**src/rtl/apb_timer_if.sv**
```systemverilog
// APB bus bundle for the timer slave.
// Signals: PSEL, PENABLE, PWRITE, PADDR[31:0] and PWDATA[31:0] travel from
// master to slave. PRDATA[31:0] and PREADY travel from slave to master.
// The master modport drives the request side and the slave modport drives
// the response side.
interface apb_timer_if;
    logic        PSEL;
    logic        PENABLE;
    logic        PWRITE;
    logic [31:0] PADDR;
    logic [31:0] PWDATA;
    logic [31:0] PRDATA;
    logic        PREADY;

    modport master (
        output PSEL, PENABLE, PWRITE, PADDR, PWDATA,
        input  PRDATA, PREADY
    );

    modport slave (
        input  PSEL, PENABLE, PWRITE, PADDR, PWDATA,
        output PRDATA, PREADY
    );
endinterface

```
**src/rtl/apb_timer.sv**
```systemverilog
// 32-bit APB timer. It has a programmable prescaler, a compare match with a
// sticky MATCH status bit, and a level interrupt.
// Ports:
//   clk - system clock. All state updates on the rising edge.
//   rst - asynchronous, active-high reset.
//   apb - APB slave port: PSEL, PENABLE, PWRITE, PADDR, PWDATA, PRDATA, PREADY.
//         Only PADDR[4:2] is decoded. Writes have zero wait states.
//         Reads insert one wait state.
//   irq - level interrupt, equal to STATUS.MATCH & CTRL.IRQ_EN.
// Register map (PADDR[4:2]):
//   0 CTRL     - bit0 EN, bit1 AUTO_RELOAD, bit2 IRQ_EN
//   1 PRESCALE - [PRESCALE_W-1:0]
//   2 COMPARE  - [31:0]
//   3 COUNT    - [31:0]
//   4 STATUS   - bit0 MATCH, write 1 to clear
//   5-7        - read as zero, writes ignored
module apb_timer #(
    parameter int          PRESCALE_W  = 16,
    parameter logic [31:0] COMPARE_RST = 32'hFFFF_FFFF
) (
    input  logic       clk,
    input  logic       rst,
    apb_timer_if.slave apb,
    output logic       irq
);
    localparam logic [2:0] ADDR_CTRL     = 3'd0;
    localparam logic [2:0] ADDR_PRESCALE = 3'd1;
    localparam logic [2:0] ADDR_COMPARE  = 3'd2;
    localparam logic [2:0] ADDR_COUNT    = 3'd3;
    localparam logic [2:0] ADDR_STATUS   = 3'd4;

    logic                  en_reg, en_next;
    logic                  auto_reload_reg, auto_reload_next;
    logic                  irq_en_reg, irq_en_next;
    logic [PRESCALE_W-1:0] prescale_reg, prescale_next;
    logic [PRESCALE_W-1:0] presc_cnt_reg, presc_cnt_next;
    logic [31:0]           compare_reg, compare_next;
    logic [31:0]           count_reg, count_next;
    logic                  match_reg, match_next;
    logic [31:0]           prdata_reg, prdata_next;
    logic                  rd_pend_reg, rd_pend_next;

    logic [2:0]  addr;
    logic        access;
    logic        wr_en;
    logic        rd_first;
    logic        tick;
    logic        hit;
    logic        wr_ctrl, wr_prescale, wr_compare, wr_count, wr_status;
    logic [31:0] rdata;
    logic        unused_paddr;

    assign addr         = apb.PADDR[4:2];
    assign unused_paddr = ^{apb.PADDR[31:5], apb.PADDR[1:0]};

    assign access   = apb.PSEL & apb.PENABLE;
    assign wr_en    = access & apb.PWRITE;
    // A read is sampled only in its first access cycle. The following
    // cycle completes it.
    assign rd_first = access & ~apb.PWRITE & ~rd_pend_reg;

    assign wr_ctrl     = wr_en & (addr == ADDR_CTRL);
    assign wr_prescale = wr_en & (addr == ADDR_PRESCALE);
    assign wr_compare  = wr_en & (addr == ADDR_COMPARE);
    assign wr_count    = wr_en & (addr == ADDR_COUNT);
    assign wr_status   = wr_en & (addr == ADDR_STATUS);

    assign tick = en_reg & (presc_cnt_reg == prescale_reg);
    assign hit  = tick & (count_reg == compare_reg);

    // Read mux. It is sampled into prdata_reg, so nothing here reaches PRDATA
    // combinationally.
    always_comb begin
        rdata = 32'd0;
        case (addr)
            ADDR_CTRL:     rdata = {29'd0, irq_en_reg, auto_reload_reg, en_reg};
            ADDR_PRESCALE: rdata = 32'(prescale_reg);
            ADDR_COMPARE:  rdata = compare_reg;
            ADDR_COUNT:    rdata = count_reg;
            ADDR_STATUS:   rdata = {31'd0, match_reg};
            default:       rdata = 32'd0;
        endcase
    end

    always_comb begin
        en_next          = en_reg;
        auto_reload_next = auto_reload_reg;
        irq_en_next      = irq_en_reg;
        prescale_next    = prescale_reg;
        presc_cnt_next   = presc_cnt_reg;
        compare_next     = compare_reg;
        count_next       = count_reg;
        match_next       = match_reg;
        prdata_next      = prdata_reg;
        rd_pend_next     = rd_first;

        if (rd_first) begin
            prdata_next = rdata;
        end

        // A COUNT write restarts the prescale period so the written value
        // lasts a full period.
        if (wr_count) begin
            presc_cnt_next = '0;
        end else if (en_reg) begin
            presc_cnt_next = tick ? '0 : presc_cnt_reg + 1'b1;
        end

        // A written COUNT overrides the tick update in the same cycle.
        if (wr_count) begin
            count_next = apb.PWDATA;
        end else if (hit) begin
            if (auto_reload_reg) begin
                count_next = 32'd0;
            end
        end else if (tick) begin
            count_next = count_reg + 32'd1;
        end

        // A match set takes priority over a write-1-to-clear in the same cycle.
        if (hit) begin
            match_next = 1'b1;
        end else if (wr_status && apb.PWDATA[0]) begin
            match_next = 1'b0;
        end

        // A CTRL write wins over the one-shot auto-clear of EN.
        if (wr_ctrl) begin
            en_next          = apb.PWDATA[0];
            auto_reload_next = apb.PWDATA[1];
            irq_en_next      = apb.PWDATA[2];
        end else if (hit && !auto_reload_reg) begin
            en_next = 1'b0;
        end

        if (wr_prescale) begin
            prescale_next = apb.PWDATA[PRESCALE_W-1:0];
        end
        if (wr_compare) begin
            compare_next = apb.PWDATA;
        end
    end

    always_ff @(posedge clk or posedge rst) begin
        if (rst) begin
            en_reg          <= 1'b0;
            auto_reload_reg <= 1'b0;
            irq_en_reg      <= 1'b0;
            prescale_reg    <= '0;
            presc_cnt_reg   <= '0;
            compare_reg     <= COMPARE_RST;
            count_reg       <= 32'd0;
            match_reg       <= 1'b0;
            prdata_reg      <= 32'd0;
            rd_pend_reg     <= 1'b0;
        end else begin
            en_reg          <= en_next;
            auto_reload_reg <= auto_reload_next;
            irq_en_reg      <= irq_en_next;
            prescale_reg    <= prescale_next;
            presc_cnt_reg   <= presc_cnt_next;
            compare_reg     <= compare_next;
            count_reg       <= count_next;
            match_reg       <= match_next;
            prdata_reg      <= prdata_next;
            rd_pend_reg     <= rd_pend_next;
        end
    end

    // PREADY is held low while reset is asserted, so an aborted transfer
    // never completes.
    assign apb.PREADY = ~rst & (wr_en | (access & ~apb.PWRITE & rd_pend_reg));
    assign apb.PRDATA = prdata_reg;
    assign irq        = match_reg & irq_en_reg;
endmodule

```
**src/flat_wrapper.sv**
```systemverilog
// flat-port wrapper written by rule: the top's interface ports become plain ports
module apb_timer_flat 
#(
    parameter int          PRESCALE_W  = 16,
    parameter logic [31:0] COMPARE_RST = 32'hFFFF_FFFF
)
  (clk, rst, irq, apb_PSEL, apb_PENABLE, apb_PWRITE, apb_PADDR, apb_PWDATA, apb_PRDATA, apb_PREADY);
  apb_timer_if apb_i ();
  input  logic clk;
  input  logic rst;
  output logic irq;
  input wire logic [$bits(apb_i.PSEL)-1:0] apb_PSEL;
  input wire logic [$bits(apb_i.PENABLE)-1:0] apb_PENABLE;
  input wire logic [$bits(apb_i.PWRITE)-1:0] apb_PWRITE;
  input wire logic [$bits(apb_i.PADDR)-1:0] apb_PADDR;
  input wire logic [$bits(apb_i.PWDATA)-1:0] apb_PWDATA;
  output wire logic [$bits(apb_i.PRDATA)-1:0] apb_PRDATA;
  output wire logic [$bits(apb_i.PREADY)-1:0] apb_PREADY;
  assign apb_i.PSEL = apb_PSEL;
  assign apb_i.PENABLE = apb_PENABLE;
  assign apb_i.PWRITE = apb_PWRITE;
  assign apb_i.PADDR = apb_PADDR;
  assign apb_i.PWDATA = apb_PWDATA;
  assign apb_PRDATA = apb_i.PRDATA;
  assign apb_PREADY = apb_i.PREADY;
  apb_timer #(.PRESCALE_W(PRESCALE_W), .COMPARE_RST(COMPARE_RST)) u_core (.clk(clk), .rst(rst), .apb(apb_i), .irq(irq));
endmodule
```
**config.mk**
```make
export PLATFORM = asap7
export DESIGN_NAME = apb_timer_flat
export DESIGN_NICKNAME = d
export VERILOG_FILES = /design/src/rtl/apb_timer_if.sv /design/src/rtl/apb_timer.sv /design/src/flat_wrapper.sv
export SDC_FILE = /design/constraint.sdc
export NUM_CORES = 1
export LEC_CHECK = 0
export ABC_CLOCK_PERIOD_IN_PS = 916
export BUFFER_PORTS_ARGS = -buffer_cell BUFx2_ASAP7_75t_R
export CAP_MARGIN = 15
export CORE_UTILIZATION = 40
export CORNER = TC
export DETAILED_ROUTE_END_ITERATION = 8
export MAX_ROUTING_LAYER = M5
export SLEW_MARGIN = 20
export SYNTH_ARGS = -nofsm -noshare
export SYNTH_HDL_FRONTEND = slang
export SYNTH_SLANG_ARGS = --single-unit
```
**constraint.sdc**
```tcl
# times in ps, capacitances in fF
create_clock -name clk -period 916 [get_ports clk]
set_input_delay 137.4 -clock clk [delete_from_list [all_inputs] [get_ports clk]]
set_output_delay 137.4 -clock clk [all_outputs]
set_load 2 [all_outputs]
```
Word-level counts from Yosys, hierarchy flattened --
Cells that the tools add are included.
Word-level totals: flip-flop bits (word level) 133, word-level logic and storage cells 58
Operators by class: add/sub/neg operators 2, eq/ne operators 7, muxes and demuxes 12, bitwise logic cells 18, reductions and logical operators 9
Operators by type and width (count):
- 32-bit case mux with 5 select lines | 1
- 32-bit 2-to-1 mux | 4
- 16-bit 2-to-1 mux | 3
- 32-bit by 1-bit adder with 32-bit output, second input constant | 1
- 32-bit equality test | 1
- 16-bit by 1-bit adder with 16-bit output, second input constant | 1
- 16-bit equality test | 1
- 1-bit bitwise AND | 14
- 3-bit by 2-bit equality test with 1-bit output, second input constant | 2
- 2-bit nonzero test | 3
- 1-bit 2-to-1 mux | 4
- 3-bit by 1-bit equality test with 1-bit output, second input constant | 1
- 3-bit equality test, second input constant | 1
- 3-bit zero test | 1
- 3-bit by 2-bit != test with 1-bit output, second input constant | 1
- 1-bit NOT | 3
- 3-bit nonzero test | 1
- 1-bit logical AND | 2
- 2-bit AND reduction | 1
- 1-bit zero test | 1
- 1-bit OR | 1

Depth between registers and ports, before layout --
word-level depth 6, mapped depth 10, mapped depth without buffers 7

Least setup slack after synthesis --
OpenSTA, ideal clock, no wires.
path type input-to-reg, from input apb_PWRITE, to register u_core.count_reg[14], arrival time 406.0 ps, data required time 894.7 ps, path slack 488.7 ps, stages on the path 9, cell sequence NAND3x1 OR4x1 BUFx2 OA21x2 BUFx2 AOI21x1 BUFx2 AND5x1 AO221x1
On the way: longest elaborated chain between the ends 4, elaborated cells on any way between the ends 6, those cells by class 1 x eq/ne; 1 x mux; 2 x bitwise; 2 x reduce/logical
Ends and longest elaborated chain:
- start, declared | RTL line flat_wrapper.sv:14 | input wire logic [$bits(apb_i.PWRITE)-1:0] apb_PWRITE;
- 1-bit bitwise AND (*) | RTL line apb_timer.sv:57 | assign wr_en = access & apb.PWRITE;
- 1-bit bitwise AND (*) | RTL line apb_timer.sv:65 | assign wr_count = wr_en & (addr == ADDR_COUNT);
- 3-bit by 2-bit != test with 1-bit output (no line) or 3-bit nonzero test (tied branches)
- 2-bit AND reduction (no line)
- end signal, assigned | RTL line apb_timer.sv:163 | count_reg <= count_next;
- end, declared | RTL line apb_timer.sv:38 | logic [31:0] count_reg, count_next;
Every way passes the cells marked *; elsewhere a longest branch is shown, timed or not. A chain may end at the register's enable or synchronous reset.

Worst setup path in the final report --
from input apb_PADDR[3], to register u_core.count_reg[4]
On the way: longest elaborated chain between the ends 4, elaborated cells on any way between the ends 6, those cells by class 2 x eq/ne; 1 x mux; 1 x bitwise; 2 x reduce/logical
Ends and longest elaborated chain:
- start, declared | RTL line flat_wrapper.sv:15 | input wire logic [$bits(apb_i.PADDR)-1:0] apb_PADDR;
- 3-bit by 2-bit equality test with 1-bit output (*) | RTL line apb_timer.sv:65
- 1-bit bitwise AND (*) | RTL line apb_timer.sv:65
- 3-bit by 2-bit != test with 1-bit output (no line) or 3-bit nonzero test (tied branches)
- 2-bit AND reduction (no line)
Marked as above.

==> results list <==
- In the routed design, unresolved DRC markers number 0.
- Subtracting the final worst setup slack from the clock period gives 500 ps.
* Post-CTS Setup Inserts: 0
- The area growth from synthesis to layout is 14.4%.
* Chip width: 19.0 um
- Power Internal: 0.000360 W
* Total Negative Setup Slacks: 0 ps
- Synth Area per Inst: 0.143 um2
- Ratio of routed vias to standard cells: 7.46
- Clock Root Buffer: BUFx4_ASAP7_75t_R
- The flow ran to the end, and the final reports show no timing, DRC or antenna violations.
* Worst clock skew: 6.71 ps
- Core box area: 284 um2
- Final weighted congestion in routability-driven placement: 0.626
- # rows: 62
* Final clock period utilization by the worst path: 54.5%
- Maximum fanout along the worst path: 46
- Worst setup EP type: flop
- Pwr/cell area: 3930 nW/um2
- The first global-routing pass estimated 3980 um of wire.
- Number of flip-flops and latches in the synthesized netlist: 133
- The analysis attributes to cell leakage a power of 98.8 nW.
* Hold-fix buffers at CTS: 0
- Maximum count of clock buffers along a single path: 2
- DR iter-0 viols: 257
* Hold WC Path Type: flop to flop
* Synth cell types: 34
* Share of post-route cells with drive strength above 1: 32.8%
* Clock power frac: 33.3%
* Die outline height: 19.0 um
- Setup repair after global routing left no endpoint under its margin.
- Count of warnings emitted by yosys: 1
- Across every metal layer, demand over resource in global routing totals 11.4%.
* Final critical-path setup slack: 416 ps
- The tool flagged a number of max-cap violations equal to 0.
* Detailed placer's ending HPWL: 1810 um
- Number of global-route vias before repair: 7139
- Critical path type: input port to flop
- TritonCTS built the clock tree.
* IO Count: 103
* Setup slack after placement: 334 ps
- Netlist area before placement: 116 um2
- Entering global routing, the biggest net connects 96 pins.
* Post-Synthesis Cells: 810
- IR analysis of the VDD net gives a maximum drop of 0.00135 V.
* Switching power of the nets: 0.000160 W
* Commonest register cell after synthesis: DFFASRHQNx1_ASAP7_75t_R
- The H-tree generated during clock tree synthesis spans 4 levels.
- Kind of start point of the critical path: input port
- N_diodes: 0
- Share of power burned in combinational logic: 25.3%
- The number of slew-limit violations in the final report is 0.
- Registers are responsible for 41.4% of the overall power.
- Static timing analysis puts the maximum clock frequency at 2000 MHz.
- Final routed wirelength across all metal layers: 2620 um
* Total congestion overflow after global routing: 0
- Clock latency on the worst-skew pair, taken at its later pin, is 87 ps.
* Switching share of power: 30.8%
- Of the synthesized area, sequential elements account for 43.6%.
- In this run the worst setup path begins at apb_PADDR[3].
- Worst rel slew slack: 32.5%
- After clock tree synthesis, the clock-pin slew on the worst setup and hold paths is 15 ps.
* Count of port buffers added during placement: 73
* Required time of the critical path: 976 ps
* Clk sink count: 133
* Setup-failing EPs final: 0
* Layout net count: 1054
* Number of buffers inserted during clock tree synthesis: 17
- Drt first pass iters: 6
- At the pin with the least slew margin, the transition time is 216 ps.
* Area of the die: 361 um2
- Detailed routing inserted a total of 8369 vias.
* Routed length per placed instance: 2.33 um
- The initial utilization of the core area, before any placement, comes to 40.7%.
- Crit path arrival time: 559 ps
* Synth async-reset ratio: 100%
* Number of cells upsized or downsized after cts: 0
- In this run the remaining antenna-violating nets after routing total 0.
- Startpoint of the worst-slack reg-to-reg timing path: u_core.count_reg[27]
- HP Start: u_core.apb.PRDATA[1]
- Hold violation count in the final report: 0
-- layer usage --
layer  global-route usage (%)  up-vias  wire length (um)
M2                       22.1     4790              1110
M7                          -        -                 0
M1                          -     3062                 -
M4                       2.65       58               227
M6                          -        0                 0
M3                       16.7      459              1240
M5                       1.71        0                41
-- cell usage in the layout (no fill, tap or decap), types with 7 or more instances in the layout --
cell type | synthesis | final
NOR2x1_ASAP7_75t_R | 52 | 52
AND2x2_ASAP7_75t_R | 24 | 24
OAI21x1_ASAP7_75t_R | 8 | 8
OR2x2_ASAP7_75t_R | 31 | 31
XNOR2x2_ASAP7_75t_R | 34 | 34
DFFASRHQNx1_ASAP7_75t_R | 133 | 133
OA211x2_ASAP7_75t_R | 27 | 27
AND5x1_ASAP7_75t_R | 29 | 29
BUFx2_ASAP7_75t_R | 55 | 74
TIEHIx1_ASAP7_75t_R | 1 | 133
AO21x1_ASAP7_75t_R | 23 | 23
XOR2x2_ASAP7_75t_R | 15 | 15
AO221x1_ASAP7_75t_R | 7 | 7
AO32x1_ASAP7_75t_R | 22 | 22
AND4x1_ASAP7_75t_R | 11 | 11
AND3x1_ASAP7_75t_R | 19 | 19
OA222x2_ASAP7_75t_R | 14 | 14
OR4x1_ASAP7_75t_R | 19 | 19
OA21x2_ASAP7_75t_R | 57 | 57
OR3x1_ASAP7_75t_R | 42 | 42
NAND2x1_ASAP7_75t_R | 61 | 61
AOI21x1_ASAP7_75t_R | 20 | 20
INVx1_ASAP7_75t_R | 83 | 82
BUFx10_ASAP7_75t_R | 0 | 19
-- final cells by class --
class | instances | area [um2]
clock inverter | 10 | 0.831
timing repair buffer | 85 | 6.72
sequential | 133 | 50.4
inverter | 83 | 3.67
fill | 1526 | 152
clock buffer | 22 | 4.23
tap | 124 | 3.62
multi-input combinational | 532 | 56.9
tie | 133 | 5.82
-- power by group through the flow --
stage / sequential [W] / combinational (W) / clock [W]
floorplan: 0.000213 / 0.000110 / 0
global placement: 0.000219 / 0.000131 / 0
detailed placement: 0.000218 / 0.000131 / 0
CTS: 0.000215 / 0.000132 / 0.000175
global route: 0.000217 / 0.000138 / 0.000181
finish: 0.000215 / 0.000132 / 0.000173
-- worst max-delay path, stage by stage --
cell,delay (ps)
BUFx2_ASAP7_75t_R,23
INVx1_ASAP7_75t_R,23
OR4x1_ASAP7_75t_R,42
BUFx3_ASAP7_75t_R,50
OA21x2_ASAP7_75t_R,59
AOI21x1_ASAP7_75t_R,48
BUFx6f_ASAP7_75t_R,35
BUFx6f_ASAP7_75t_R,26
BUFx3_ASAP7_75t_R,34
AND5x1_ASAP7_75t_R,46
OR4x1_ASAP7_75t_R,18
-- through the flow --
step,power [W],area [um2],util [%],instances,hold slack (ps)
3_3_place_gp,0.000349,127,44.6,1086,57.6
2_1_floorplan,0.000323,121,-,942,56.0
5_1_grt,0.000536,132,46.6,1122,58.5
6_report,0.000520,132,46.6,1122,57.1
4_1_cts,0.000522,132,46.5,1120,57.8
3_5_place_dp,0.000350,127,44.7,1088,58.0
-- cell families (layout without fill, tap and decap cells) --
family / after synthesis / after routing / share of synthesized area, %
xor gates and xnor gates: 49 / 49 / 6.80
DFF: 133 / 133 / 43.6
other: 1 / 133 / 0.0378
buffers and inverters: 144 / 200 / 7.11
and+or+nand+nor: 300 / 300 / 24.2
AOI/OAI and AO/OA: 183 / 183 / 18.2
-- synth_stat cells, drive strengths merged (19+ instances only) --
cell type,n,share of area (%)
AND2,24,1.8
INV,83,3.1
NOR2,52,3.9
OA211,27,2.7
NAND2,61,4.6
OR4,20,1.8
BUF,61,4.0
AND5,29,2.9
AND3,19,1.4
AO32,22,2.2
AOI21,20,2.0
DFFASRHQN,133,44
AO21,23,1.7
OR2,32,2.5
OA21,57,5.0
XNOR2,34,4.7
OR3,44,3.4
-- path summary, 6_finish.rpt --
path,endpoint,slack [ps],cells after the start
max,u_core.count_reg[4],416,11
min,u_core.apb.PRDATA[1],57,1
max reg2reg,u_core.count_reg[3],432,8
min reg2reg,u_core.apb.PRDATA[1],57,1
max in group asynchronous,u_core.compare_reg[14],655,3
min in group asynchronous,u_core.match_reg,71,2
Power figures use the tool's default switching activity.
